==> config.mk <==
export PLATFORM = asap7
export DESIGN_NAME = alu_arbiter
export DESIGN_NICKNAME = d
export VERILOG_FILES = /design/src/rtl/alu_arbiter.sv
export SDC_FILE = /design/constraint.sdc
export NUM_CORES = 1
export LEC_CHECK = 0
export ABC_AREA = 1
export BUFFER_PORTS_ARGS = -buffer_cell BUFx2_ASAP7_75t_R
export CORE_MARGIN = 1.5
export CORE_UTILIZATION = 45
export CORNER = BC
export CTS_CLUSTER_SIZE = 12
export DETAILED_ROUTE_END_ITERATION = 7
export MAX_ROUTING_LAYER = M5
export PLACE_DENSITY = 0.88
export SLEW_MARGIN = 10
export SYNTH_ARGS = -nofsm -noshare
export SYNTH_HDL_FRONTEND = slang
export SYNTH_SLANG_ARGS = --single-unit
==> constraint.sdc <==
# times in ps, capacitances in fF
create_clock -name clock -period 150 [get_ports clock]
set_input_delay 15 -clock clock [delete_from_list [all_inputs] [get_ports clock]]
set_output_delay 15 -clock clock [all_outputs]
set_load 1 [all_outputs]
==> src/rtl/alu_arbiter.sv <==
// rtl/alu_arbiter.sv - round-robin arbiter sharing one combinational ALU between two requesters
//
// Ports:
//   clock, reset                 rising-edge clock, synchronous active-high reset
//   req_valid_x / req_ready_x    request handshake per requester (x = 0, 1)
//   req_func_x, req_a_x, req_b_x ALU function code and operands per requester
//   resp_valid_x / resp_ready_x  response handshake per requester
//   resp_data                    registered result, shared, qualified by resp_valid_x
//   alu_func, alu_in1, alu_in2   registered operands driven to the external ALU
//   alu_result                   combinational ALU output
//   busy                         high whenever an operation is in flight
//   ops_done                     completed-operation counter (wraps)
module alu_arbiter #(
    parameter int WIDTH      = 32,
    parameter int FUNC_WIDTH = 4,
    parameter int CNT_WIDTH  = 16
) (
    input  logic                  clock,
    input  logic                  reset,
    input  logic                  req_valid_0,
    input  logic                  req_valid_1,
    output logic                  req_ready_0,
    output logic                  req_ready_1,
    input  logic [FUNC_WIDTH-1:0] req_func_0,
    input  logic [FUNC_WIDTH-1:0] req_func_1,
    input  logic [WIDTH-1:0]      req_a_0,
    input  logic [WIDTH-1:0]      req_a_1,
    input  logic [WIDTH-1:0]      req_b_0,
    input  logic [WIDTH-1:0]      req_b_1,
    output logic                  resp_valid_0,
    output logic                  resp_valid_1,
    input  logic                  resp_ready_0,
    input  logic                  resp_ready_1,
    output logic [WIDTH-1:0]      resp_data,
    output logic [FUNC_WIDTH-1:0] alu_func,
    output logic [WIDTH-1:0]      alu_in1,
    output logic [WIDTH-1:0]      alu_in2,
    input  logic [WIDTH-1:0]      alu_result,
    output logic                  busy,
    output logic [CNT_WIDTH-1:0]  ops_done
);

    typedef enum logic [1:0] {
        IDLE = 2'd0,
        EXEC = 2'd1,
        RESP = 2'd2
    } state_t;

    state_t                state;
    state_t                next_state;

    logic [FUNC_WIDTH-1:0] op_func;
    logic [WIDTH-1:0]      op_a;
    logic [WIDTH-1:0]      op_b;
    logic [WIDTH-1:0]      result;
    logic                  owner;
    logic                  last_grant;

    logic                  grant_valid;
    logic                  grant_sel;
    logic                  accept;
    logic                  owner_ready;

    // Arbitration and handshake outputs. A lone requester always wins;
    // on contention the port that did not win last time is chosen.
    always_comb begin
        grant_valid  = req_valid_0 | req_valid_1;
        grant_sel    = (req_valid_0 & req_valid_1) ? ~last_grant : req_valid_1;
        owner_ready  = owner ? resp_ready_1 : resp_ready_0;
        accept       = 1'b0;
        next_state   = state;
        req_ready_0  = 1'b0;
        req_ready_1  = 1'b0;
        resp_valid_0 = 1'b0;
        resp_valid_1 = 1'b0;
        case (state)
            IDLE: begin
                if (grant_valid) begin
                    accept      = 1'b1;
                    req_ready_0 = ~grant_sel;
                    req_ready_1 = grant_sel;
                    next_state  = EXEC;
                end
            end
            EXEC: begin
                next_state = RESP;
            end
            RESP: begin
                resp_valid_0 = ~owner;
                resp_valid_1 = owner;
                // Only the owner's ready can retire the response.
                if (owner_ready) begin
                    next_state = IDLE;
                end
            end
            default: begin
                next_state = IDLE;
            end
        endcase
    end

    always_ff @(posedge clock) begin
        if (reset) begin
            state <= IDLE;
        end else begin
            state <= next_state;
        end
    end

    always_ff @(posedge clock) begin
        if (reset) begin
            op_func    <= '0;
            op_a       <= '0;
            op_b       <= '0;
            result     <= '0;
            owner      <= 1'b0;
            last_grant <= 1'b1;
            ops_done   <= '0;
        end else begin
            if (accept) begin
                op_func    <= grant_sel ? req_func_1 : req_func_0;
                op_a       <= grant_sel ? req_a_1 : req_a_0;
                op_b       <= grant_sel ? req_b_1 : req_b_0;
                owner      <= grant_sel;
                last_grant <= grant_sel;
            end
            if (state == EXEC) begin
                result <= alu_result;
            end
            if ((state == RESP) && owner_ready) begin
                ops_done <= ops_done + {{(CNT_WIDTH-1){1'b0}}, 1'b1};
            end
        end
    end

    // The ALU sees only registered operands, so its inputs stay stable
    // from accept until the next accept.
    assign alu_func  = op_func;
    assign alu_in1   = op_a;
    assign alu_in2   = op_b;
    assign resp_data = result;
    assign busy      = (state != IDLE);

endmodule

==> results.sh, run 1 <==
export IMPL_swShare_pct=30.14
export IMPL_timing_final_crit_share_pct=130.5
export IMPL_rows=50
export IMPL_synth_top_cell_area_share_pct=40.33
export IMPL_slew_violations=0
export IMPL_drt_iter0_drc=172
export IMPL_vias=10820
export IMPL_grt_busiest_layer="M3"
export IMPL_drc=0
export IMPL_synth_compound_area_share_pct=32.23
export IMPL_dpl_cell_area_um2=115.1
export IMPL_m3_usage_pct=28.48
export IMPL_synthTopCellsByArea="DFFHQNx1 (40%), OA21x2 (10%), AOI21x1 (9.7%), NAND2x1 (9.1%), AOI22x1 (8.6%)"
export IMPL_grt_max_degree=33
export IMPL_finalPower_w=0.004558
export IMPL_synth_net_count=853
export IMPL_clock_sinks=120
export IMPL_hold_viol_final=0
export IMPL_grt_setup_unrepaired="true"
export IMPL_synth_fa_ha_area_share_pct=0
export IMPL_synth_commonest_cells="INVx1 (125), DFFHQNx1 (120), NAND2x1 (90)"
export IMPL_layout_nets=1689
export IMPL_arrival_ps=181
export IMPL_p_sw_w=0.001374
export IMPL_cp_start_kind="flop"
export IMPL_hp_class="in2reg"
export IMPL_post_dp_hpwl_um=1880
export IMPL_p_clk_share_pct=34.8
export IMPL_max_cap_violations=0
export IMPL_vias_per_cell=6.645
export IMPL_violations="negative setup slack"
export IMPL_syn2layout_area_growth_pct=90.44
export IMPL_drive_gt1_share_pct=69.18
export IMPL_ys_ff_latch=120
export IMPL_synth_area_leader_cell="DFFHQNx1"
export IMPL_synth_comb_area_leader="compound AO/OA/AOI/OAI gates"
export IMPL_use_m4_pct=4.713
export IMPL_fin_area_um2=165.2
export IMPL_grt_total_usage_pct=16.91
export IMPL_port_buffers=294
export IMPL_synth_main_ff_cell="DFFHQNx1"
export IMPL_m2_usage_pct=24.29
export IMPL_layout_setup_ws_ps=-45.74
export IMPL_p_per_area_nw_per_um2=27580
export IMPL_worstSetupPathType="reg2out"
export IMPL_syn_area_um2=86.77
export IMPL_tightest_slew_ps=66.77
export IMPL_comb_power_share_pct=34.0
export IMPL_cts_path_max_buffers=2
export IMPL_ios=295
export IMPL_slew_headroom_pct=79.13
export IMPL_die_h_um=16.89
export IMPL_fp_dieArea_um2=285.1
export IMPL_finalSetupTns_ps=-2270
export IMPL_fmax_ghz=5.109
export IMPL_fin_crit_ps=195.7
export IMPL_synth_most_common_cell="INVx1"
export IMPL_cp_required_ps=135
export IMPL_synthDistinctLibCells=22
export IMPL_overflow=0
export IMPL_cts_htree_levels=4
export IMPL_synth_async_reset_ratio_pct=0
export IMPL_yosysSeqAreaShare_pct=40.33
export IMPL_gp_congestion=0.6073
export IMPL_seqPwrFrac_pct=31.2
export IMPL_p_leak_nw=109.2
export IMPL_whs_ps=1.912
export IMPL_routed_wl_um=4338
export IMPL_setup_viol=133
export IMPL_antenna_left=0
export IMPL_cts_tree="done"
export IMPL_wl_per_cell_um=2.665
export IMPL_synthSimpleGateAreaFrac_pct=15.86
export IMPL_clock_latency_ps=63
export IMPL_yosysWarningCount=1
export IMPL_n_antenna_cell=0
export IMPL_synth_cells=679
export IMPL_die_w_um=16.89
export IMPL_fin_worst_skew_ps=4.637
export IMPL_p_int_w=0.003184
export IMPL_cts_made_buffers=17
export IMPL_clk_pin_slew_ps=11
export IMPL_clockRootBuffer="BUFx4"
export IMPL_drtPass1Iterations=4
export IMPL_start_util_pct=46.49
export IMPL_core_area_um2=186.6
export IMPL_cp_end_kind="output port"
export IMPL_syn_area_per_cell_um2=0.1278
export IMPL_grt_pass1_vias=8870
export IMPL_grt_pass1_wl_um=4668
export IMPL_path_max_fanout=2
export IMPL_irDropWorstVdd_mv=13.04
export IMPL_outcome="complete, but fails checks"
export IMPL_synth_xor_area_share_pct=0
## logic make-up after synthesis
| group | count (synthesis) |
|---|---|
| compound gates | 239 |
| buf+inv | 172 |
| flops | 120 |
| simple gates | 148 |
## per-layer routing
layer	up-vias	routed length [um]
M1	3845	-
M5	0	431
M4	324	553
M7	-	0
M6	0	0
M2	5486	1155
M3	1163	2197
## sequential cells by signal, indices dropped and copies added, names as in the netlist
| register | flops |
|---|---|
| owner | 1 |
| resp_data | 32 |
| alu_in2 | 32 |
| state | 2 |
| last_grant | 1 |
| alu_func | 4 |
| alu_in1 | 32 |
| ops_done | 16 |
## cell type report
class | instances | area (um2)
Sequential cell | 120 | 35.01
Multi-Input combinational cell | 387 | 45.11
Clock inverter | 7 | 0.5832
Timing Repair Buffer | 858 | 70.23
Inverter | 130 | 6.094
Tap cell | 100 | 2.916
Fill cell | 547 | 21.39
Clock buffer | 25 | 5.205
Timing Repair inverter | 1 | 0.08748
## power groups by stage
| stage | logic [W] | clock network [W] | registers, W |
|---|---|---|---|
| after floorplan | 0.000692 | 0 | 0.00144 |
| after global placement | 0.000995 | 0 | 0.00144 |
| after detailed placement | 0.00100 | 0 | 0.00144 |
| after CTS | 0.00127 | 0.00156 | 0.00141 |
| after global routing | 0.00158 | 0.00161 | 0.00142 |
| final | 0.00155 | 0.00159 | 0.00142 |
## worst paths after layout
| check | start | cells after the start | to | slack (ps) |
|---|---|---|---|---|
| max | state[0] | 5 | req_ready_1 | -46 |
| min | alu_result[22] | 5 | resp_data[22] | 2 |
| max reg2reg | state[0] | 7 | alu_in2[19] | -30 |
| min reg2reg | resp_data[2] | 2 | resp_data[2] | 47 |
## worst max-delay path, cell delays in order, from the launching register on
cell and delay (ps):
DFFHQNx2 47, NAND2x2 17, BUFx6f 15, NOR2x2 11
BUFx12f 16, BUFx6f 11
## cells in the final DEF (no fill, tap or decap)
cell,synthesis,layout
AND2x2,7,7
AND3x1,4,4
AND4x1,1,1
AO21x1,4,4
AOI21x1,72,72
AOI22x1,51,51
BUFx10,0,16
BUFx12,0,3
BUFx12f,4,22
BUFx16f,0,1
BUFx2,28,743
BUFx24,0,3
BUFx3,5,66
BUFx4,0,1
BUFx4f,0,3
BUFx6f,5,24
BUFx8,0,1
DFFHQNx1,120,119
DFFHQNx2,0,1
INVx1,125,115
INVx2,3,11
INVx3,2,6
INVx4,0,2
INVx5,0,1
INVx6,0,2
INVx8,0,1
NAND2x1,90,47
NAND2x2,3,46
NAND3x1,7,1
NAND3x2,0,6
NOR2x1,33,33
NOR2x2,2,2
OA21x2,88,88
OAI21x1,24,24
OR2x6,0,1
## metrics by stage
stage,util [%],std cells,setup WS [ps]
after floorplan,-,679,-23.31
after CTS,77.53,1377,-50.96
after global routing,88.54,1628,-51.99
after detailed placement,61.69,1085,-18.13
final,88.54,1628,-45.74
after global placement,61.69,1085,-15.42
## timing repair
action                                 CTS  global route
setup buffers                           26            17
hold buffers                           230           231
cloned                                   9             6
resized for setup                       89            42
endpoints found under the hold margin  111            70
pin swaps                               18            16
setup endpoints to repair              111           141
Note: power is estimated with default switching activity, not from simulation.
==> run 2, diff against run 1 <==
--- a/config.mk
+++ b/config.mk
@@ -9,10 +9,10 @@
 export BUFFER_PORTS_ARGS = -buffer_cell BUFx2_ASAP7_75t_R
 export CORE_MARGIN = 1.5
-export CORE_UTILIZATION = 45
+export CORE_UTILIZATION = 50
 export CORNER = BC
 export CTS_CLUSTER_SIZE = 12
 export DETAILED_ROUTE_END_ITERATION = 7
 export MAX_ROUTING_LAYER = M5
-export PLACE_DENSITY = 0.88
+export PLACE_DENSITY = 0.92
 export SLEW_MARGIN = 10
 export SYNTH_ARGS = -nofsm -noshare
==> constraint.sdc (replaced) <==
# times in ps, capacitances in fF
create_clock -name clock -period 200 [get_ports clock]
set_input_delay 20 -clock clock [delete_from_list [all_inputs] [get_ports clock]]
set_output_delay 20 -clock clock [all_outputs]
set_load 0.5 [all_outputs]
==> run 2 against run 1 <==
- total power fell by 28%
- global-route usage rose by 0.33 points
- flip-flop and latch count did not move
- combinational power fell by 36%
- the flow still finishes with violations (negative setup slack)
- final cell count fell by 5.7%
- wire length fell by 10%
- sequential power fell by 25%
- design area fell by 9.6%
- via count fell by 6.3%
==> results.sh, run 2 (same netlist as run 1, synthesis figures left out) <==
export IMPL_cp_startpoint="state[0]"
export IMPL_max_stage_delay_ps=46
export IMPL_cts_made_buffers=17
export IMPL_antenna_left=0
export IMPL_wl_per_cell_um=2.532
export IMPL_drt_iter0_drc=159
export IMPL_tightest_slew_ps=83.14
export IMPL_cp_start_kind="flop"
export IMPL_rows=48
export IMPL_seqPwrFrac_pct=32.6
export IMPL_r2r_start="state[0]"
export IMPL_vias_per_cell=6.603
export IMPL_routed_wl_um=3886
export IMPL_drive_gt1_share_pct=63.38
export IMPL_violations="negative setup slack"
export IMPL_m4_length_um=434
export IMPL_p_int_w=0.002318
export IMPL_arrival_ps=249
export IMPL_outcome="complete, but fails checks"
export IMPL_finalPower_w=0.003263
export IMPL_n_fill_cell=524
export IMPL_p_per_area_nw_per_um2=21850
export IMPL_final_util_pct=87.82
export IMPL_grt_setup_unrepaired="true"
export IMPL_pre_cts_ws_ps=18.72
export IMPL_irDropWorstVdd_mv=8.629
export IMPL_layout_setup_ws_ps=-1.369
export IMPL_holdCritStartpoint="req_b_0[14]"
export IMPL_fin_worst_skew_ps=3.474
export IMPL_layout_commonest_cell="BUFx2"
export IMPL_start_util_pct=51.02
export IMPL_fp_dieArea_um2=261.6
export IMPL_clk_pin_slew_ps=11
export IMPL_vias=10140
export IMPL_p_sw_w=0.0009456
export IMPL_grt_pass1_wl_um=4395
export IMPL_m2_length_um=1015
export IMPL_worstSetupPathType="reg2reg"
export IMPL_cp_required_ps=247
export IMPL_fmax_ghz=4.966
export IMPL_clock_latency_ps=61
export IMPL_wl_m3_um=2014
export IMPL_layout_common_cells="BUFx2 (727), INVx1 (125), DFFHQNx1 (119), OA21x2 (88), NAND2x1 (87)"
export IMPL_timing_final_crit_share_pct=100.7
export IMPL_crit_chain="NAND2x2 > NOR2x2 > INVx2 > BUFx3 > AOI22x1 > BUFx2 > AOI21x1"
export IMPL_p_clk_share_pct=36.9
export IMPL_max_cap_violations=0
export IMPL_cts_tree="done"
export IMPL_drc=0
export IMPL_post_dp_hpwl_um=1833
export IMPL_slew_headroom_pct=74.02
export IMPL_ios=295
export IMPL_drtPass1Iterations=4
export IMPL_port_buffers=294
export IMPL_finalSetupTns_ps=-5.196
export IMPL_clock_sinks=120
export IMPL_hold_viol_final=0
export IMPL_die_w_um=16.17
export IMPL_swShare_pct=28.98
export IMPL_fin_crit_ps=201.4
export IMPL_syn2layout_area_growth_pct=72.12
export IMPL_overflow=0
export IMPL_cts_path_max_buffers=2
export IMPL_cts_htree_levels=4
export IMPL_slew_violations=0
export IMPL_path_max_fanout=11
export IMPL_die_h_um=16.17
export IMPL_cp_end_kind="flop"
export IMPL_p_leak_nw=92.77
export IMPL_layout_nets=1600
export IMPL_grt_max_degree=47
export IMPL_fin_area_um2=149.3
export IMPL_clockRootBuffer="BUFx4"
export IMPL_grt_total_usage_pct=17.24
export IMPL_dpl_cell_area_um2=109.9
export IMPL_setup_viol=6
export IMPL_n_antenna_cell=0
export IMPL_grt_pass1_vias=8288
export IMPL_crit_path_top_delay_cell="DFFHQNx2"
export IMPL_gp_congestion=0.6205
export IMPL_core_area_um2=170.1
export IMPL_comb_power_share_pct=30.5
export IMPL_hp_class="in2reg"
[run 2: final timing paths]
| check | to | slack, ps | cells after the start |
|---|---|---|---|
| hold reg to reg | resp_data[2] | 47 | 2 |
| hold / removal | alu_in2[14] | 3 | 5 |
| setup reg to reg | alu_in1[16] | -1 | 7 |
| setup / recovery | alu_in1[16] | -1 | 7 |
[run 2: repair_timing]
action / in CTS / in global routing
gates resized for setup: 7 / 7
pin swaps: 2 / 4
hold buffers: 220 / 213
setup endpoints to repair: 2 / 29
endpoints found under the hold margin: 106 / 80
setup buffers: 4 / 10
[run 2: area by class of cell]
class | instances | area (um2) | share of cell area [%]
tap | 96 | 2.799 | 1.874
timing repair buffer | 770 | 57.85 | 38.74
clock inverter | 6 | 0.5103 | 0.3417
sequential | 120 | 35.01 | 23.44
inverter | 130 | 5.817 | 3.895
clock buffer | 26 | 5.453 | 3.651
multi-input combinational | 387 | 41.90 | 28.06
[run 2: metal layers]
metal  global-route usage [%]  share of wire, %  vias up
M1                          -                 -     3673
M2                      25.33                26     5163
M3                      27.35                52      972
M4                      4.226                11      327
M5                      7.913                11        0
M6                          -                 0        0
M7                          -                 0        -
[run 2: per-stage QoR]
step / instances / hold WS, ps
after floorplan: 679 / 22.34
after global placement: 1057 / 35.24
after detailed placement: 1057 / 35.61
after CTS: 1312 / -27.26
after global routing: 1535 / 0.9814
final: 1535 / 2.829
[run 2: worst max-delay path, delay by kind of cell (launching register included)]
family,cells,cell delay (ps)
AOI/OAI and AO/OA,2,24
DFF,1,46
buffers and inverters,3,75
and+or+nand+nor,2,34
[run 2: power groups by stage]
stage / Clock [W] / Combinational (W) / Sequential [W]
2_1_floorplan: 0 / 0.000463 / 0.00108
3_3_place_gp: 0 / 0.000675 / 0.00108
3_5_place_dp: 0 / 0.000681 / 0.00108
4_1_cts: 0.00119 / 0.000820 / 0.00106
5_1_grt: 0.00122 / 0.00102 / 0.00107
6_report: 0.00121 / 0.000994 / 0.00106
==> run 3, diff against run 2 <==
Settings changed: CORE_UTILIZATION 50 to 40, CTS_BUF_LIST set to BUFx4_ASAP7_75t_R, GPL_ROUTABILITY_DRIVEN set to 1, PLACE_DENSITY 0.92 to 0.78.
==> run 3 against run 2 <==
- the run ends with max-slew violations unresolved
- sequential share of layout area rose by 1.6 points
- largest power group is now registers
- non-clock buffer count decreased by 88
- via count fell by 12%
- first-iteration DRC count decreased by 13%
- highest routed layer unchanged
- flip-flop and latch count did not move
- hold slack worse by 0.20 ps
- global-route usage down 4.2 points
- worst setup slack improved by 2.6 ps
==> results.sh, run 3 (same netlist as run 1, synthesis figures left out) <==
export IMPL_antenna_left=0
export IMPL_overflow=0
export IMPL_max_cap_violations=0
export IMPL_p_per_area_nw_per_um2=18640
export IMPL_fmax_ghz=5.032
export IMPL_layout_commonest_cell="BUFx2"
export IMPL_grt_total_usage_pct=13.05
export IMPL_slew_headroom_pct=-12.56
export IMPL_fp_dieArea_um2=314.2
export IMPL_post_dp_hpwl_um=1835
export IMPL_routed_wl_um=3033
export IMPL_wl_per_cell_um=2.080
export IMPL_finalSetupTns_ps=0
export IMPL_start_util_pct=40.52
export IMPL_fin_worst_skew_ps=4.757
export IMPL_cts_tree="done"
export IMPL_drt_iter0_drc=139
export IMPL_clock_latency_ps=55
export IMPL_outcome="complete, but fails checks"
export IMPL_vias_per_cell=6.143
export IMPL_cp_start_kind="flop"
export IMPL_clk_pin_slew_ps=17
export IMPL_cp_required_ps=254
export IMPL_die_h_um=17.73
export IMPL_p_leak_nw=83.71
export IMPL_grt_setup_unrepaired="true"
export IMPL_drtPass1Iterations=4
export IMPL_cp_depth=11
export IMPL_grt_pass1_vias=7980
export IMPL_setup_viol=0
export IMPL_layout_nets=1512
export IMPL_core_area_um2=214.2
export IMPL_drc=0
export IMPL_crit_chain="INVx2 > NAND2x1 > NAND2x2 > BUFx3 > NAND2x2 > INVx5 > BUFx3 > BUFx10 > AOI22x1 > AOI21x1 > BUFx2"
export IMPL_slew_violations=32
export IMPL_rows=54
export IMPL_crit_path_top_delay_cell="DFFHQNx1"
export IMPL_instances_no_fill=1458
export IMPL_worstSetupPathType="reg2reg"
export IMPL_arrival_ps=253
export IMPL_vias=8956
export IMPL_multi_input_area_um2=41.79
export IMPL_port_buffers=294
export IMPL_max_stage_delay_ps=40
export IMPL_reg2reg_depth=11
export IMPL_tightest_slew_ps=360.2
export IMPL_cts_made_buffers=17
export IMPL_timing_final_crit_share_pct=99.37
export IMPL_layout_common_cells="BUFx2 (641), INVx1 (125), DFFHQNx1 (119), NAND2x1 (89), OA21x2 (88)"
export IMPL_clockRootBuffer="BUFx4"
export IMPL_dpl_cell_area_um2=109.7
export IMPL_irDropWorstVdd_mv=6.803
export IMPL_die_w_um=17.73
export IMPL_clock_sinks=120
export IMPL_hold_viol_final=0
export IMPL_cts_htree_levels=4
export IMPL_regArea_um2=35.01
export IMPL_grt_max_degree=75
export IMPL_grt_pass1_wl_um=4104
export IMPL_n_fill_cell=936
export IMPL_fin_crit_ps=198.7
export IMPL_hp_class="in2reg"
export IMPL_final_util_pct=65.27
export IMPL_crit_buf_inv=6
export IMPL_ios=295
export IMPL_syn2layout_area_growth_pct=61.10
export IMPL_cp_top_family="buffers and inverters"
export IMPL_cp_end_kind="flop"
export IMPL_fin_area_um2=139.8
export IMPL_hold_depth=5
export IMPL_drive_gt1_share_pct=60.81
export IMPL_finalPower_w=0.002605
export IMPL_violations="max-slew violations"
export IMPL_cts_path_max_buffers=2
export IMPL_dpl_cell_count=1063
export IMPL_gp_congestion=0.6107
export IMPL_path_max_fanout=18
export IMPL_n_antenna_cell=0
run 3: per-stage QoR:
step,hold slack (ps),worst slack [ps]
after floorplan,22.34,25.72
after global placement,35.41,19.64
after detailed placement,35.60,20.71
after CTS,-22.38,4.095
after global routing,-0.2324,-1.262
final,2.629,1.264
run 3: per-layer routing:
metal  GRT usage, %  up-vias  part of all wire [%]  routed length [um]
M1                -     3496                     -                   -
M7                -        -                     0                   0
M6                -        0                     0                   0
M3            19.87      695                    51                1540
M2            19.32     4544                    32                 959
M4            4.331      221                   9.7                 293
M5            5.742        0                   7.9                 240
run 3: repair_timing:
item | CTS | global route
hold buffers | 221 | 133
hold endpoints to repair | 105 | 90
resized for setup | 4 | 9
pin swaps | 4 | 11
setup endpoints to repair | 2 | 29
setup buffers | 8 | 10
cloned | 0 | 1
run 3: worst paths after layout:
| path | from | slack [ps] | end |
|---|---|---|---|
| max | last_grant | 1 | alu_in2[17] |
| min | req_b_0[5] | 3 | alu_in2[5] |
| max reg2reg | last_grant | 1 | alu_in2[17] |
| min reg2reg | resp_data[4] | 46 | resp_data[4] |
run 3: worst reg2reg max path: stages, from the launching register on:
cell,delay [ps]
DFFHQNx1,40
INVx2,8
NAND2x1,12
NAND2x2,10
BUFx3,17
NAND2x2,11
INVx5,6
BUFx3,17
BUFx10,22
AOI22x1,27
AOI21x1,8
BUFx2,23
run 3: power breakdown:
part,switching [W],internal (W),total (W)
Clock,0.000384,0.000248,0.000631
Sequential,0.0000281,0.00103,0.00105
Combinational,0.000435,0.000485,0.000921
Total,0.000847,0.00176,0.00261
run 3: cell type report:
cell class / instances / share of cell area (%)
clock buffer: 18 / 1.314
inverter: 130 / 4.162
timing repair buffer: 682 / 36.60
clock inverter: 13 / 0.7302
sequential: 120 / 25.04
tap: 108 / 2.253
multi-input combinational: 387 / 29.89
